File: config.mk
export PLATFORM = ihp-sg13g2
export DESIGN_NAME = mix_col_stream
export DESIGN_NICKNAME = d
export VERILOG_FILES = /design/src/rtl/mix_col_stream.sv
export SDC_FILE = /design/constraint.sdc
export NUM_CORES = 1
export LEC_CHECK = 0
export BUFFER_PORTS_ARGS = -buffer_cell sg13g2_buf_4
export CORE_ASPECT_RATIO = 1.1
export CORE_UTILIZATION = 60
export CTS_BUF_LIST = sg13g2_buf_4 sg13g2_buf_8
export DETAILED_ROUTE_END_ITERATION = 16
export PLACE_DENSITY = 0.82
export SLEW_MARGIN = 30
export SYNTH_ARGS = -nofsm -noshare
export SYNTH_HDL_FRONTEND = slang
export SYNTH_SLANG_ARGS = --single-unit
File: constraint.sdc
create_clock -name clk -period 2.26 [get_ports clk]
set_input_delay 0.113 -clock clk [delete_from_list [all_inputs] [get_ports clk]]
set_output_delay 0.113 -clock clk [all_outputs]
set_load 0.02 [all_outputs]
File: src/rtl/mix_col_stream.sv
// Streaming AES MixColumns / InvMixColumns: gathers one state column over 4/LANES
// beats and presents the transformed 32-bit word behind a registered valid/ready output.
module mix_col_stream #(
  parameter int LANES    = 1,
  parameter bit ENC_ONLY = 1'b0
) (
  input  logic               clk,
  input  logic               rst,
  input  logic               clr,
  input  logic               in_valid,
  output logic               in_ready,
  input  logic [8*LANES-1:0] d_in,
  input  logic               mode,
  input  logic               bypass,
  output logic               out_valid,
  input  logic               out_ready,
  output logic [31:0]        col_out,
  output logic [1:0]         col_idx,
  output logic               state_last
);

  // Handshake: a beat transfers on a rising edge where in_valid && in_ready; a column
  // transfers where out_valid && out_ready. A producer never withdraws valid or changes
  // its payload until the transfer, and ready never depends on valid.

  localparam int BEATS = 4 / LANES;
  localparam logic [1:0] LAST_BEAT = 2'(BEATS - 1);

  typedef logic [3:0][7:0] col_t;

  logic [1:0] beat_cnt_q, beat_cnt_d;
  col_t       acc_q, acc_d;
  logic       mode_q, mode_d;
  logic       bypass_q, bypass_d;
  logic       out_valid_q, out_valid_d;
  logic [31:0] col_out_q, col_out_d;
  logic [1:0] col_idx_q, col_idx_d;
  logic [1:0] next_idx_q, next_idx_d;

  logic first_beat, last_beat, stall, accept, col_done;
  logic mode_eff, bypass_eff;
  col_t merged, enc_col, dec_col, f_col;

  function automatic logic [7:0] xt(input logic [7:0] a);
    return {a[6:0], 1'b0} ^ (a[7] ? 8'h1b : 8'h00);
  endfunction

  function automatic logic [7:0] mul_9(input logic [7:0] a);
    return xt(xt(xt(a))) ^ a;
  endfunction

  function automatic logic [7:0] mul_b(input logic [7:0] a);
    return xt(xt(xt(a))) ^ xt(a) ^ a;
  endfunction

  function automatic logic [7:0] mul_d(input logic [7:0] a);
    return xt(xt(xt(a))) ^ xt(xt(a)) ^ a;
  endfunction

  function automatic logic [7:0] mul_e(input logic [7:0] a);
    return xt(xt(xt(a))) ^ xt(xt(a)) ^ xt(a);
  endfunction

  assign first_beat = (beat_cnt_q == 2'd0);
  assign last_beat  = (beat_cnt_q == LAST_BEAT);
  assign stall      = out_valid_q && !out_ready;
  // Only the column-completing beat needs the output register, so earlier beats flow on.
  assign in_ready   = rst && !clr && !(last_beat && stall);
  assign accept     = in_valid && in_ready;
  assign col_done   = accept && last_beat;

  // Mode and bypass come straight from the inputs on the first beat of a column.
  assign mode_eff   = ENC_ONLY ? 1'b1 : (first_beat ? mode : mode_q);
  assign bypass_eff = first_beat ? bypass : bypass_q;

  for (genvar r = 0; r < 4; r++) begin : g_merge
    localparam int BEAT = r / LANES;
    localparam int LANE = r % LANES;
    assign merged[r] = (beat_cnt_q == 2'(BEAT)) ? d_in[8*LANE +: 8] : acc_q[r];
  end

  for (genvar r = 0; r < 4; r++) begin : g_enc
    assign enc_col[r] = xt(merged[r]) ^ xt(merged[(r+1)%4]) ^ merged[(r+1)%4]
                      ^ merged[(r+2)%4] ^ merged[(r+3)%4];
  end

  if (ENC_ONLY) begin : g_enc_only
    assign dec_col = '0;
  end else begin : g_dec
    for (genvar r = 0; r < 4; r++) begin : g_row
      assign dec_col[r] = mul_e(merged[r]) ^ mul_b(merged[(r+1)%4])
                        ^ mul_d(merged[(r+2)%4]) ^ mul_9(merged[(r+3)%4]);
    end
  end

  assign f_col = bypass_eff ? merged : (mode_eff ? enc_col : dec_col);

  always_comb begin
    beat_cnt_d  = beat_cnt_q;
    acc_d       = acc_q;
    mode_d      = mode_q;
    bypass_d    = bypass_q;
    out_valid_d = out_valid_q;
    col_out_d   = col_out_q;
    col_idx_d   = col_idx_q;
    next_idx_d  = next_idx_q;

    if (accept) begin
      acc_d      = merged;
      beat_cnt_d = last_beat ? 2'd0 : beat_cnt_q + 2'd1;
      if (first_beat) begin
        mode_d   = mode;
        bypass_d = bypass;
      end
    end

    if (col_done) begin
      out_valid_d = 1'b1;
      col_out_d   = f_col;
      col_idx_d   = next_idx_q;
      next_idx_d  = next_idx_q + 2'd1;
    end else if (out_valid_q && out_ready) begin
      out_valid_d = 1'b0;
    end

    if (clr) begin
      beat_cnt_d  = 2'd0;
      out_valid_d = 1'b0;
      next_idx_d  = 2'd0;
    end
  end

  always_ff @(posedge clk) begin
    if (!rst) begin
      beat_cnt_q  <= 2'd0;
      acc_q       <= '0;
      mode_q      <= 1'b1;
      bypass_q    <= 1'b0;
      out_valid_q <= 1'b0;
      col_out_q   <= 32'd0;
      col_idx_q   <= 2'd0;
      next_idx_q  <= 2'd0;
    end else begin
      beat_cnt_q  <= beat_cnt_d;
      acc_q       <= acc_d;
      mode_q      <= mode_d;
      bypass_q    <= bypass_d;
      out_valid_q <= out_valid_d;
      col_out_q   <= col_out_d;
      col_idx_q   <= col_idx_d;
      next_idx_q  <= next_idx_d;
    end
  end

  assign out_valid  = out_valid_q;
  assign col_out    = col_out_q;
  assign col_idx    = col_idx_q;
  assign state_last = out_valid_q && (col_idx_q == 2'd3);

endmodule
File: ihp-sg13g2_excerpts/config.mk
# Some lines of ihp-sg13g2/config.mk
# The design's config.mk overrides what is set with ?=.
export DONT_USE_CELLS += \
sg13g2_lgcp_1 \
sg13g2_sighold \
sg13g2_slgcp_1 \
sg13g2_dfrbp_2
export MIN_ROUTING_LAYER    ?= Metal2
export MAX_ROUTING_LAYER    ?= Metal5
File: ihp-sg13g2_excerpts/tech.lef
# Some lines of ihp-sg13g2/lef/sg13g2_tech.lef
LAYER Metal1
  TYPE ROUTING ;
  DIRECTION HORIZONTAL ;
  PITCH 0.42 ;
  WIDTH 0.16 ;
END Metal1
LAYER Metal2
  TYPE ROUTING ;
  DIRECTION VERTICAL ;
  PITCH 0.48 ;
  WIDTH 0.20 ;
END Metal2
LAYER Metal3
  TYPE ROUTING ;
  DIRECTION HORIZONTAL ;
  PITCH 0.42 ;
  WIDTH 0.20 ;
END Metal3
LAYER Metal4
  TYPE ROUTING ;
  DIRECTION VERTICAL ;
  PITCH 0.48 ;
  WIDTH 0.20 ;
END Metal4
LAYER Metal5
  TYPE ROUTING ;
  DIRECTION HORIZONTAL ;
  PITCH 0.42 ;
  WIDTH 0.20 ;
END Metal5
# Some lines of ihp-sg13g2/lef/sg13g2_stdcell.lef
SITE CoreSite
  CLASS CORE ;
  SIZE 0.48 BY 3.78 ;
END CoreSite
File: ihp-sg13g2_excerpts/setRC.tcl
# Some lines of ihp-sg13g2/setRC.tcl
# kohm/um and pF/um, for estimates until the routed wires are extracted.
set_layer_rc -layer Metal2 -resistance 2.53519E-03 -capacitance 1.69121E-04
set_layer_rc -layer Metal3 -resistance 1.54329E-03 -capacitance 1.82832E-04
set_layer_rc -layer Metal4 -resistance 6.31424E-04 -capacitance 1.66454E-04
set_layer_rc -layer Metal5 -resistance 6.84051E-04 -capacitance 8.57431E-05
set_wire_rc -signal -resistance 2.07259E-03 -capacitance 1.73072E-04
set_wire_rc -clock -resistance 2.48603E-03 -capacitance 1.44812E-04
File: ihp-sg13g2_excerpts/cells.lib
/* An excerpt, not the whole library; the values are those that the flow read. It holds, for a
   selection of cell families, the type with the most total area after synthesis of run 1. It also
   covers part of the worst setup path after synthesis of run 1. Some of that path's arcs have their
   delay table, in full. Further tables are examples, with their first few index points only. Other
   cells, attributes and tables are omitted. */
/* ihp-sg13g2/lib/sg13g2_stdcell_typ_1p20V_25C.lib */
library (sg13g2_stdcell_typ_1p20V_25C) {
  delay_model : table_lookup;
  capacitive_load_unit (1,pf);
  leakage_power_unit : "1pW";
  time_unit : "1ns";
  voltage_unit : "1V";
  nom_temperature : 25;
  nom_voltage : 1.2;
  operating_conditions (sg13g2_stdcell_typ_1p20V_25C) {
    process : 1;
    temperature : 25;
    voltage : 1.2;
  }
  power_lut_template (POWER_7x7ds1) {
    variable_1 : input_transition_time;
    variable_2 : total_output_net_capacitance;
  }
  lu_table_template (TIMING_DELAY_7x7ds1) {
    variable_1 : input_net_transition;
    variable_2 : total_output_net_capacitance;
  }
  power_lut_template (passive_POWER_7x1ds1) {
    variable_1 : input_transition_time;
  }
  cell (sg13g2_a21oi_1) {
    area : 9.072;
    cell_leakage_power : 114.477;
    pin (Y) {
      direction : "output";
      function : "!((A1*A2)+B1)";
    }
    pin (A1) {
      direction : "input";
      capacitance : 0.00301392;
    }
    pin (A2) {
      direction : "input";
      capacitance : 0.00304949;
    }
    pin (B1) {
      direction : "input";
      capacitance : 0.00287829;
    }
  }
  cell (sg13g2_buf_1) {
    area : 7.2576;
    cell_leakage_power : 110.317;
    pin (X) {
      direction : "output";
      function : "A";
    }
    pin (A) {
      direction : "input";
      capacitance : 0.00226339;
    }
  }
  cell (sg13g2_buf_2) {
    area : 9.072;
    pin (X) {
      direction : "output";
      function : "A";
      timing () {
        related_pin : "A";
        timing_sense : positive_unate;
        timing_type : combinational;
        cell_rise (TIMING_DELAY_7x7ds1) {
          index_1 ("0.0186, 0.0966, 0.174, 0.3294, 0.6408, 1.263, 2.5074");
          index_2 ("0.001, 0.0468, 0.078, 0.1296, 0.216, 0.36, 0.6");
          values ( \
            "0.0560683, 0.126202, 0.169967, 0.241918, 0.362315, 0.562233, 0.895548", \
            "0.0935084, 0.164723, 0.20844, 0.280341, 0.400506, 0.601202, 0.934418", \
            "0.117733, 0.190429, 0.234213, 0.306203, 0.42641, 0.626761, 0.960431", \
            "0.152792, 0.229717, 0.272788, 0.344359, 0.46425, 0.664215, 0.997503", \
            "0.200937, 0.287749, 0.330368, 0.401223, 0.520785, 0.719891, 1.05289", \
            "0.26609, 0.368462, 0.411913, 0.48229, 0.601108, 0.800279, 1.13212", \
            "0.354724, 0.48041, 0.528316, 0.600564, 0.719995, 0.917843, 1.24889" \
          );
        }
      }
    }
    pin (A) {
      direction : "input";
      capacitance : 0.00261926;
    }
  }
  cell (sg13g2_dfrbpq_1) {
    area : 48.9888;
    cell_leakage_power : 510.516;
    pin (Q) {
      direction : "output";
      function : "IQ";
      timing () {
        related_pin : "CLK";
        timing_sense : non_unate;
        timing_type : rising_edge;
        cell_fall (TIMING_DELAY_7x7ds1) {
          index_1 ("0.0186, 0.0966, 0.174, 0.3294, 0.6408, 1.263, 2.5074");
          index_2 ("0.001, 0.0234, 0.039, 0.0648, 0.108, 0.18, 0.3");
          values ( \
            "0.154285, 0.209118, 0.243731, 0.300859, 0.396453, 0.555453, 0.820278", \
            "0.191894, 0.246853, 0.281603, 0.338701, 0.434144, 0.593605, 0.857955", \
            "0.217177, 0.272107, 0.306819, 0.363899, 0.459339, 0.618299, 0.883161", \
            "0.253708, 0.308658, 0.343414, 0.400468, 0.495945, 0.654813, 0.919667", \
            "0.304544, 0.359502, 0.394272, 0.451322, 0.546755, 0.705678, 0.97054", \
            "0.373717, 0.428682, 0.463415, 0.520528, 0.615938, 0.774976, 1.03977", \
            "0.460282, 0.51517, 0.549932, 0.607023, 0.702482, 0.861511, 1.12629" \
          );
        }
      }
    }
    pin (CLK) {
      direction : "input";
      capacitance : 0.00276968;
      internal_power () {
        rise_power (passive_POWER_7x1ds1) {
          index_1 ("0.0186, 0.0966");
          values ( \
            "0.0110468, 0.0106605" \
          );
        }
      }
    }
    pin (D) {
      direction : "input";
      capacitance : 0.00141962;
    }
    pin (RESET_B) {
      direction : "input";
      capacitance : 0.00508666;
    }
    ff (IQ,IQN) {
      clear : "RESET_B'";
      clocked_on : "CLK";
      next_state : "D";
    }
  }
  cell (sg13g2_mux2_1) {
    area : 18.144;
    cell_leakage_power : 246.339;
    pin (X) {
      direction : "output";
      function : "(!S*A0)+(S*A1)";
    }
    pin (A0) {
      direction : "input";
      capacitance : 0.00278055;
    }
    pin (A1) {
      direction : "input";
      capacitance : 0.00288461;
    }
    pin (S) {
      direction : "input";
      capacitance : 0.00505031;
    }
  }
  cell (sg13g2_nor4_2) {
    area : 21.7728;
    pin (Y) {
      direction : "output";
      function : "!(A+B+C+D)";
      timing () {
        related_pin : "B";
        timing_sense : negative_unate;
        timing_type : combinational;
        cell_rise (TIMING_DELAY_7x7ds1) {
          index_1 ("0.0186, 0.0966, 0.174, 0.3294, 0.6408, 1.263, 2.5074");
          index_2 ("0.001, 0.0468, 0.078, 0.1296, 0.216, 0.36, 0.6");
          values ( \
            "0.106402, 0.381209, 0.565723, 0.870422, 1.38039, 2.23012, 3.64633", \
            "0.131772, 0.407908, 0.592791, 0.898184, 1.40872, 2.25888, 3.6756", \
            "0.148284, 0.429142, 0.614416, 0.91995, 1.43094, 2.28123, 3.69725", \
            "0.171035, 0.469407, 0.655678, 0.961455, 1.47611, 2.32276, 3.73989", \
            "0.198486, 0.541047, 0.735455, 1.04524, 1.55715, 2.40812, 3.82583", \
            "0.229612, 0.652975, 0.869757, 1.19948, 1.724, 2.5772, 3.99471", \
            "0.283305, 0.82364, 1.08197, 1.45514, 2.02385, 2.90841, 4.33699" \
          );
        }
      }
    }
    pin (A) {
      direction : "input";
      capacitance : 0.00575888;
    }
    pin (B) {
      direction : "input";
      capacitance : 0.00571716;
    }
    pin (C) {
      direction : "input";
      capacitance : 0.00567206;
    }
    pin (D) {
      direction : "input";
      capacitance : 0.00553397;
    }
  }
  cell (sg13g2_xnor2_1) {
    area : 14.5152;
    cell_leakage_power : 194.767;
    pin (Y) {
      direction : "output";
      function : "!(A^B)";
      internal_power () {
        related_pin : "B";
        rise_power (POWER_7x7ds1) {
          index_1 ("0.0186, 0.0966");
          index_2 ("0.001, 0.0234");
          values ( \
            "0.00795466, 0.0079216", \
            "0.00761747, 0.00777512" \
          );
        }
      }
    }
    pin (A) {
      direction : "input";
      capacitance : 0.00562179;
    }
    pin (B) {
      direction : "input";
      capacitance : 0.00508831;
    }
  }
}
Cells and area after synthesis of run 1, for the excerpt's cell types.
Cells by type: dfrbpq_1 (count 73, area of all instances 3576.2 µm²); xnor2_1 (count 236, area of all instances 3425.6 µm²); mux2_1 (count 65, area of all instances 1179.4 µm²); a21oi_1 (count 110, area of all instances 997.9 µm²); buf_1 (count 107, area of all instances 776.6 µm²); buf_2 (count 21, area of all instances 190.5 µm²); nor4_2 (count 1, area of all instances 21.8 µm²); other types (27) (count 498, area of all instances 4985.1 µm²); total (count 1111, area of all instances 15153.0 µm²).

Cell delays on the worst setup path before layout of run 1. Ideal clock, no wire load.

Path kind: register -> register. Clock arrival at the launching flip-flop: 0.0000 ns.

Arcs: dfrbpq_1 (pins CLK->Q, edges rise->fall, input slew 0.0000 ns, output load 0.0036 pF, cell delay 0.1515 ns, arrival at the output 0.1515 ns); buf_4 (pins A->X, edges fall->fall, input slew 0.0218 ns, output load 0.0226 pF, cell delay 0.0790 ns, arrival at the output 0.2305 ns); nand2_1 (pins A->Y, edges fall->rise, input slew 0.0322 ns, output load 0.0027 pF, cell delay 0.0314 ns, arrival at the output 0.2620 ns); buf_2 (pins A->X, edges rise->rise, input slew 0.0266 ns, output load 0.0419 pF, cell delay 0.1226 ns, arrival at the output 0.3845 ns); mux2_1 (pins S->X, edges rise->fall, input slew 0.0946 ns, output load 0.0084 pF, cell delay 0.1930 ns, arrival at the output 0.5776 ns); buf_8 (pins A->X, edges fall->fall, input slew 0.0519 ns, output load 0.0213 pF, cell delay 0.0861 ns, arrival at the output 0.6637 ns); xnor2_1 (pins B->Y, edges fall->rise, input slew 0.0247 ns, output load 0.0109 pF, cell delay 0.1086 ns, arrival at the output 0.7722 ns); xnor2_1 (pins B->Y, edges rise->rise, input slew 0.1208 ns, output load 0.0228 pF, cell delay 0.2229 ns, arrival at the output 0.9951 ns); xnor2_1 (pins A->Y, edges rise->rise, input slew 0.2199 ns, output load 0.0056 pF, cell delay 0.1489 ns, arrival at the output 1.1440 ns); xnor2_1 (pins A->Y, edges rise->rise, input slew 0.0970 ns, output load 0.0108 pF, cell delay 0.1416 ns, arrival at the output 1.2856 ns); xnor2_1 (pins B->Y, edges rise->rise, input slew 0.1262 ns, output load 0.0087 pF, cell delay 0.1330 ns, arrival at the output 1.4186 ns); a21oi_2 (pins A2->Y, edges rise->fall, input slew 0.1156 ns, output load 0.0057 pF, cell delay 0.0845 ns, arrival at the output 1.5031 ns); nor4_2 (pins B->Y, edges fall->rise, input slew 0.0470 ns, output load 0.0014 pF, cell delay 0.1181 ns, arrival at the output 1.6212 ns).

Arrival time: 1.6212 ns. Required time: 2.1251 ns. Setup slack: 0.5040 ns.

==> flow_metrics.env, run 1 <==
export IMPL_status="finished, violations left"
export IMPL_violations="max-fanout violations"
export IMPL_area_growth_syn_to_layout_pct=10.0
export IMPL_setup_worst_path_end_class="flop"
export IMPL_maxClockFrequency_mhz=469
export IMPL_synthMuxAreaShare_pct=8.31
export IMPL_drv_slew=0
export IMPL_grt_use_total_pct=12.5
export IMPL_cts_tree="done"
export IMPL_main_combinational_cell_family_by_area_after_synthesis="XOR/XNOR gates"
export IMPL_clock_sinks=73
export IMPL_wire_per_inst_um=28.2
export IMPL_timing_final_ws_setup_ns=0.128
export IMPL_critical_path_startpoint="beat_cnt_q[1]$_SDFFE_PP0P_"
export IMPL_pwr_cell_area_nw_per_um2=238
export IMPL_total_power_mw=3.97
export IMPL_viasPerCell=6.49
export IMPL_crit_path_max_fanout=8
export IMPL_initial_core_utilization_pct=61.7
export IMPL_setup_repair_after_global_routing_missed_its_margin="no"
export IMPL_max_clock_path_buffers=2
export IMPL_drt_pre_antenna_iters=5
export IMPL_tns_ns=0
export IMPL_synth_compound_gate_area_share_pct=15.7
export IMPL_synth_simple_gate_area_share_pct=14.4
export IMPL_setup_violations=0
export IMPL_tightest_slew_ns=0.463
export IMPL_num_ports=52
export IMPL_sort_of_element_at_the_start_of_the_critical_path="flop"
export IMPL_hold_viol_final=0
export IMPL_leakage_nw=586
export IMPL_ys_warnings_count=1
export IMPL_worstSkewPairLatency_ns=0.23
export IMPL_reg2reg_to="col_out[30]$_SDFFE_PN0P_"
export IMPL_well_tap_count=0
export IMPL_grt_pass1_vias=7793
export IMPL_vdd_drop_max_v=0.00922
export IMPL_rr_startpoint="beat_cnt_q[1]$_SDFFE_PP0P_"
export IMPL_critPathCapture="col_out[30]$_SDFFE_PN0P_"
export IMPL_clock_tree_root_cell="sg13g2_buf_8"
export IMPL_drt_antenna_violating_nets=0
export IMPL_ys_types=34
export IMPL_place_detailed_hpwl_um=28500
export IMPL_postSynthAreaPerCell_um2=13.6
export IMPL_metal3WireLength_um=15700
export IMPL_synthXorXnorAreaFrac_pct=29.3
export IMPL_grt_pass1_wl_um=54100
export IMPL_grt_start_max_net_pins=17
export IMPL_synthesized_instance_count=1111
export IMPL_category_of_the_critical_setup_timing_path="reg2reg"
export IMPL_final_instance_count_excl_fill=1253
export IMPL_layout_drive_gt1_share_pct=7.02
export IMPL_cp_data_required_time_ns=2.36
export IMPL_final_period_minus_worst_setup_slack_ns=2.13
export IMPL_drc_errors=0
export IMPL_post_route_period_util_pct=94.4
export IMPL_vias=8134
export IMPL_synth_yosys_seq_area_share_pct=23.6
export IMPL_worst_setup_hold_path_clk_slew_ns=0.03
export IMPL_highest_signal_layer="Metal5"
export IMPL_relSlewSlack_pct=81.5
export IMPL_die_area_um2=37600
export IMPL_number_of_max_fanout_violations_in_the_final_report=1
export IMPL_critical_path_arrival_ns=2.23
export IMPL_synth_top_flop_cell="sg13g2_dfrbpq_1"
export IMPL_htreeDepth=4
export IMPL_number_of_placed_instances_taps_included=1229
export IMPL_drt_first_iter_violations=718
export IMPL_reg_to_reg_setup_timing_slack_ns=0.13
export IMPL_final_net_count=1263
export IMPL_core_area_um2=24600
export IMPL_die_w_um=187
export IMPL_cts_repair_timing_setup_buffer_count=0
export IMPL_metal4_length_um=3360
export IMPL_timing_hold_worst_class="in2reg"
export IMPL_timing_reg2reg_worst_path_depth=10
export IMPL_antenna_cells=0
export IMPL_cts_inserted_buffers=17
export IMPL_postSynthRegisterBits=73
export IMPL_netlist_area_um2=15200
export IMPL_pre_cts_ws_ns=0.145
export IMPL_grt_ovfl_total=0
export IMPL_min_delay_path_depth=3
export IMPL_routedLengthmetal2_um=16200
export IMPL_finClkSkew_ns=0.00713
export IMPL_antenna_found_initial=0
export IMPL_die_height_um=202
export IMPL_wl_um=35400
export IMPL_cap_violations=0
export IMPL_place_congestion=0.540
export IMPL_port_buffers=51
export IMPL_floorplan_rows=43
-- metrics by stage --
stage	hold WS [ns]	instance area, um^2	util (%)
2_1_floorplan	0.283	15700	-
3_3_place_gp	0.279	16200	66.0
3_5_place_dp	0.283	16200	66.0
4_1_cts	0.104	16700	67.8
5_1_grt	0.145	16700	67.8
6_report	0.128	16700	67.8
-- layout make-up --
| cell class | instances | area (um^2) |
|---|---|---|
| clock inverter | 7 | 38.1 |
| timing repair buffer | 184 | 1720 |
| fill | 1234 | 7910 |
| multi-input combinational | 877 | 10300 |
| sequential | 73 | 3580 |
| tie | 73 | 530 |
| inverter | 22 | 120 |
| clock buffer | 17 | 401 |
-- synthesized netlist by cell type (2+ instances only) --
cell,number,area (um^2)
sg13g2_xnor2_1,236,3430
sg13g2_a21oi_1,110,998
sg13g2_buf_1,107,777
sg13g2_nor2_1,92,668
sg13g2_o21ai_1,79,717
sg13g2_dfrbpq_1,73,3580
sg13g2_xor2_1,70,1020
sg13g2_mux2_1,65,1180
sg13g2_nand2_1,58,421
sg13g2_nor3_1,33,299
sg13g2_nand2b_1,23,209
sg13g2_a22oi_1,22,239
sg13g2_inv_1,22,120
sg13g2_buf_2,21,191
sg13g2_a221oi_1,20,290
sg13g2_nand3_1,15,136
sg13g2_a21o_1,10,127
sg13g2_nand3b_1,8,102
sg13g2_and3_1,7,88.9
sg13g2_buf_4,7,102
sg13g2_and2_1,6,54.4
sg13g2_nor2b_1,5,45.4
sg13g2_mux2_2,4,79.8
sg13g2_nand4_1,3,32.7
sg13g2_or2_1,3,27.2
sg13g2_or3_1,3,38.1
sg13g2_buf_16,2,90.7
-- how the worst min path moves through the flow --
stage	end	start
final	col_out[25]$_SDFFE_PN0P_	d_in[1]
after global placement	col_out[29]$_SDFFE_PN0P_	col_out[29]$_SDFFE_PN0P_
after floorplan	col_idx[1]$_SDFFE_PN0P_	next_idx_q[1]$_SDFFE_PP0P_
after global routing	col_out[25]$_SDFFE_PN0P_	d_in[1]
after CTS	col_out[25]$_SDFFE_PN0P_	d_in[1]
after detailed placement	col_out[19]$_SDFFE_PN0P_	col_out[19]$_SDFFE_PN0P_
-- repair_timing --
| item | 4_1_cts | 5_1_grt |
|---|---|---|
| endpoints found under the setup margin | 0 | 7 |
| hold buffers | 0 | 0 |
| resized for setup | 0 | 4 |
-- placed cells by master (no fill, tap or decap), types with 4 or more instances in the layout --
| master | instances |
|---|---|
| sg13g2_buf_8 | 17 |
| sg13g2_inv_1 | 29 |
| sg13g2_nor2b_1 | 5 |
| sg13g2_nor3_1 | 33 |
| sg13g2_buf_4 | 51 |
| sg13g2_nand2_1 | 58 |
| sg13g2_o21ai_1 | 79 |
| sg13g2_a21o_1 | 10 |
| sg13g2_and2_1 | 6 |
| sg13g2_tiehi | 73 |
| sg13g2_nand3_1 | 15 |
| sg13g2_mux2_1 | 65 |
| sg13g2_a22oi_1 | 22 |
| sg13g2_nand3b_1 | 8 |
| sg13g2_and3_1 | 7 |
| sg13g2_buf_1 | 123 |
| sg13g2_a21oi_1 | 109 |
| sg13g2_nand2b_1 | 22 |
| sg13g2_dfrbpq_1 | 73 |
| sg13g2_nor2_1 | 91 |
| sg13g2_a221oi_1 | 20 |
| sg13g2_mux2_2 | 4 |
| sg13g2_buf_2 | 10 |
| sg13g2_xor2_1 | 70 |
| sg13g2_xnor2_1 | 236 |
-- per-layer routing --
layer,track usage (%),vias to the layer above
Metal1,-,3937
Metal2,29.7,3735
Metal4,1.40,13
Metal3,19.7,449
Metal5,0,-
-- report_power, final --
| group | internal, mW | switching (mW) |
|---|---|---|
| registers | 1.77 | 0.0314 |
| clock network | 0.557 | 0.398 |
| logic | 0.527 | 0.680 |
-- cells by family (layout without fill, tap and decap cells) --
logic type / Yosys count / count (layout)
other cells: 1 / 73
buf+inv: 160 / 230
flops: 73 / 73
compound gates: 242 / 242
mux: 69 / 69
xor+xnor: 306 / 306
simple gates: 260 / 260
-- critical path: stages (launching register included) --
cell and delay (ns):
sg13g2_dfrbpq_1 0.26, sg13g2_nand2b_1 0.23, sg13g2_buf_1 0.22, sg13g2_buf_1 0.20
sg13g2_o21ai_1 0.10, sg13g2_a221oi_1 0.40, sg13g2_xnor2_1 0.18, sg13g2_and4_1 0.12
sg13g2_a21oi_1 0.10, sg13g2_a21oi_1 0.10, sg13g2_nor3_1 0.09
-- state kept, by name, indices dropped and copies added (netlist names) --
register    count
acc_q          32
beat_cnt_q      2
col_out        32
mode_q          1
out_valid       1
bypass_q        1
next_idx_q      2
col_idx         2
Power figures use the tool's default switching activity.
==> run 2: changes to the inputs <==
--- a/config.mk
+++ b/config.mk
@@ -6,7 +6,7 @@
 export NUM_CORES = 1
 export LEC_CHECK = 0
 export BUFFER_PORTS_ARGS = -buffer_cell sg13g2_buf_4
-export CORE_ASPECT_RATIO = 1.1
+export CORE_ASPECT_RATIO = 1.25
 export CORE_UTILIZATION = 60
 export CTS_BUF_LIST = sg13g2_buf_4 sg13g2_buf_8
 export DETAILED_ROUTE_END_ITERATION = 16
@@ -15,3 +15,4 @@
 export SYNTH_ARGS = -nofsm -noshare
 export SYNTH_HDL_FRONTEND = slang
 export SYNTH_SLANG_ARGS = --single-unit
+export TNS_END_PERCENT = 5
==> flow_metrics.env, run 2 (same netlist as run 1, synthesis figures left out) <==
export IMPL_grt_ovfl_total=0
export IMPL_place_detailed_hpwl_um=29000
export IMPL_cp_num_buf_inv=1
export IMPL_drt_antenna_violating_nets=0
export IMPL_core_area_um2=24600
export IMPL_leakage_nw=585
export IMPL_hold_viol_final=0
export IMPL_cap_violations=0
export IMPL_grt_use_total_pct=12.7
export IMPL_htreeDepth=4
export IMPL_grt_pass1_wl_um=54100
export IMPL_worstSetupPathDepth=10
export IMPL_setup_violations=0
export IMPL_cp_data_required_time_ns=2.37
export IMPL_num_ports=52
export IMPL_area_growth_syn_to_layout_pct=10.6
export IMPL_postPlaceCellArea_um2=16300
export IMPL_antenna_cells=0
export IMPL_tightest_slew_ns=0.486
export IMPL_cp_common_cell="sg13g2_xnor2_1"
export IMPL_setup_repair_after_global_routing_missed_its_margin="yes"
export IMPL_worst_setup_hold_path_clk_slew_ns=0.03
export IMPL_final_net_count=1274
export IMPL_grt_pass1_vias=7870
export IMPL_grt_metal3_usage_pct=19.0
export IMPL_clock_tree_root_cell="sg13g2_buf_8"
export IMPL_status="finished, violations left"
export IMPL_vdd_drop_max_v=0.00370
export IMPL_sort_of_element_at_the_start_of_the_critical_path="flop"
export IMPL_clock_sinks=73
export IMPL_pre_cts_ws_ns=0.165
export IMPL_grt_busiest_layer="Metal2"
export IMPL_well_tap_count=0
export IMPL_finish_utilization_pct=68.1
export IMPL_layout_cells_most_common="sg13g2_xnor2_1"
export IMPL_cp_top_family="XOR/XNOR gates"
export IMPL_worstSkewPairLatency_ns=0.23
export IMPL_crit_path_max_fanout=8
export IMPL_cp_cell_sequence="nor2b_1 > buf_2 > mux2_1 > xor2_1 > xnor2_1 > xnor2_1 > xnor2_1 > xnor2_1 > o21ai_1 > a21oi_1"
export IMPL_grt_util_metal2_pct=32.1
export IMPL_timing_critical_path_slowest_cell_delay_ns=0.36
export IMPL_reg_to_reg_setup_timing_slack_ns=0.09
export IMPL_cts_inserted_buffers=17
export IMPL_grt_start_max_net_pins=17
export IMPL_initial_core_utilization_pct=61.5
export IMPL_drt_pre_antenna_iters=5
export IMPL_drv_slew=0
export IMPL_post_route_period_util_pct=96.0
export IMPL_floorplan_rows=46
export IMPL_critical_path_slowest_cell="sg13g2_nor2b_1"
export IMPL_setup_worst_path_end_class="flop"
export IMPL_critical_path_arrival_ns=2.28
export IMPL_tns_ns=0
export IMPL_pwr_cell_area_nw_per_um2=237
export IMPL_die_w_um=177
export IMPL_finClkSkew_ns=0.00611
export IMPL_violations="max-fanout violations"
export IMPL_die_height_um=213
export IMPL_wire_per_inst_um=28.1
export IMPL_timing_hold_worst_class="in2reg"
export IMPL_place_congestion=0.566
export IMPL_timing_reg2reg_worst_path_depth=10
export IMPL_min_delay_path_depth=3
export IMPL_number_of_max_fanout_violations_in_the_final_report=1
export IMPL_timing_final_ws_setup_ns=0.0897
export IMPL_drt_first_iter_violations=781
export IMPL_max_clock_path_buffers=2
export IMPL_category_of_the_critical_setup_timing_path="reg2reg"
export IMPL_die_area_um2=37700
export IMPL_cts_hold_buffers_added=0
export IMPL_final_period_minus_worst_setup_slack_ns=2.17
export IMPL_layout_drive_gt1_share_pct=6.88
export IMPL_wl_um=35500
export IMPL_cts_tree="done"
export IMPL_drc_errors=0
export IMPL_viasPerCell=6.61
export IMPL_relSlewSlack_pct=80.6
export IMPL_final_design_area_no_fill_um2=16800
export IMPL_total_power_mw=3.97
export IMPL_layout_common_cells="sg13g2_xnor2_1, sg13g2_buf_1, sg13g2_a21oi_1, sg13g2_nor2_1, sg13g2_o21ai_1"
export IMPL_antenna_found_initial=0
export IMPL_maxClockFrequency_mhz=461
export IMPL_vias=8354
export IMPL_port_buffers=51
export IMPL_gr_usage_metal4_pct=1.25
[run 2: path summary, 6_finish.rpt]
check / from / end
setup / recovery: beat_cnt_q[1]$_SDFFE_PP0P_ / col_out[20]$_SDFFE_PN0P_
hold / removal: d_in[1] / acc_q[25]$_SDFFE_PN0P_
setup reg to reg: beat_cnt_q[1]$_SDFFE_PP0P_ / col_out[20]$_SDFFE_PN0P_
hold reg to reg: col_out[19]$_SDFFE_PN0P_ / col_out[19]$_SDFFE_PN0P_
[run 2: area by class of cell]
| cell class | instances | area [um^2] |
|---|---|---|
| Sequential cell | 73 | 3580 |
| Clock buffer | 17 | 401 |
| Clock inverter | 7 | 38.1 |
| Tie cell | 73 | 530 |
| Timing Repair Buffer | 195 | 1830 |
| Fill cell | 1233 | 7860 |
| Inverter | 22 | 120 |
| Multi-Input combinational cell | 877 | 10300 |
[run 2: routing by layer]
metal / routed length (um) / share of wire, % / up-vias
Metal2: 16600 / 47 / 3849
Metal3: 15100 / 42 / 527
Metal4: 3700 / 10 / 25
Metal1: - / - / 3953
Metal5: 210 / 0.59 / -
[run 2: repair_timing]
| item | CTS | global route |
|---|---|---|
| endpoints found under the setup margin | 0 | 3 |
| setup buffers | 0 | 0 |
| endpoints found under the hold margin | 0 | 0 |
| gates resized for setup | 0 | 2 |
[run 2: tightest hold or removal path, delay by kind of cell]
kind | cells | cell delay (ns)
simple gates | 1 | 0.04
compound gates | 1 | 0.05
buf+inv | 1 | 0.08
[run 2: stage by stage]
stage	hold WS, ns	instances
floorplan	0.283	1183
global placement	0.280	1240
detailed placement	0.289	1240
CTS	0.0789	1264
global route	0.0734	1264
finish	0.0917	1264
[run 2: where the power goes]
part           switching, mW  total, mW  internal [mW]
clock                  0.392      0.949          0.556
sequential            0.0259       1.80           1.77
combinational          0.692       1.22          0.532
total                   1.11       3.97           2.86
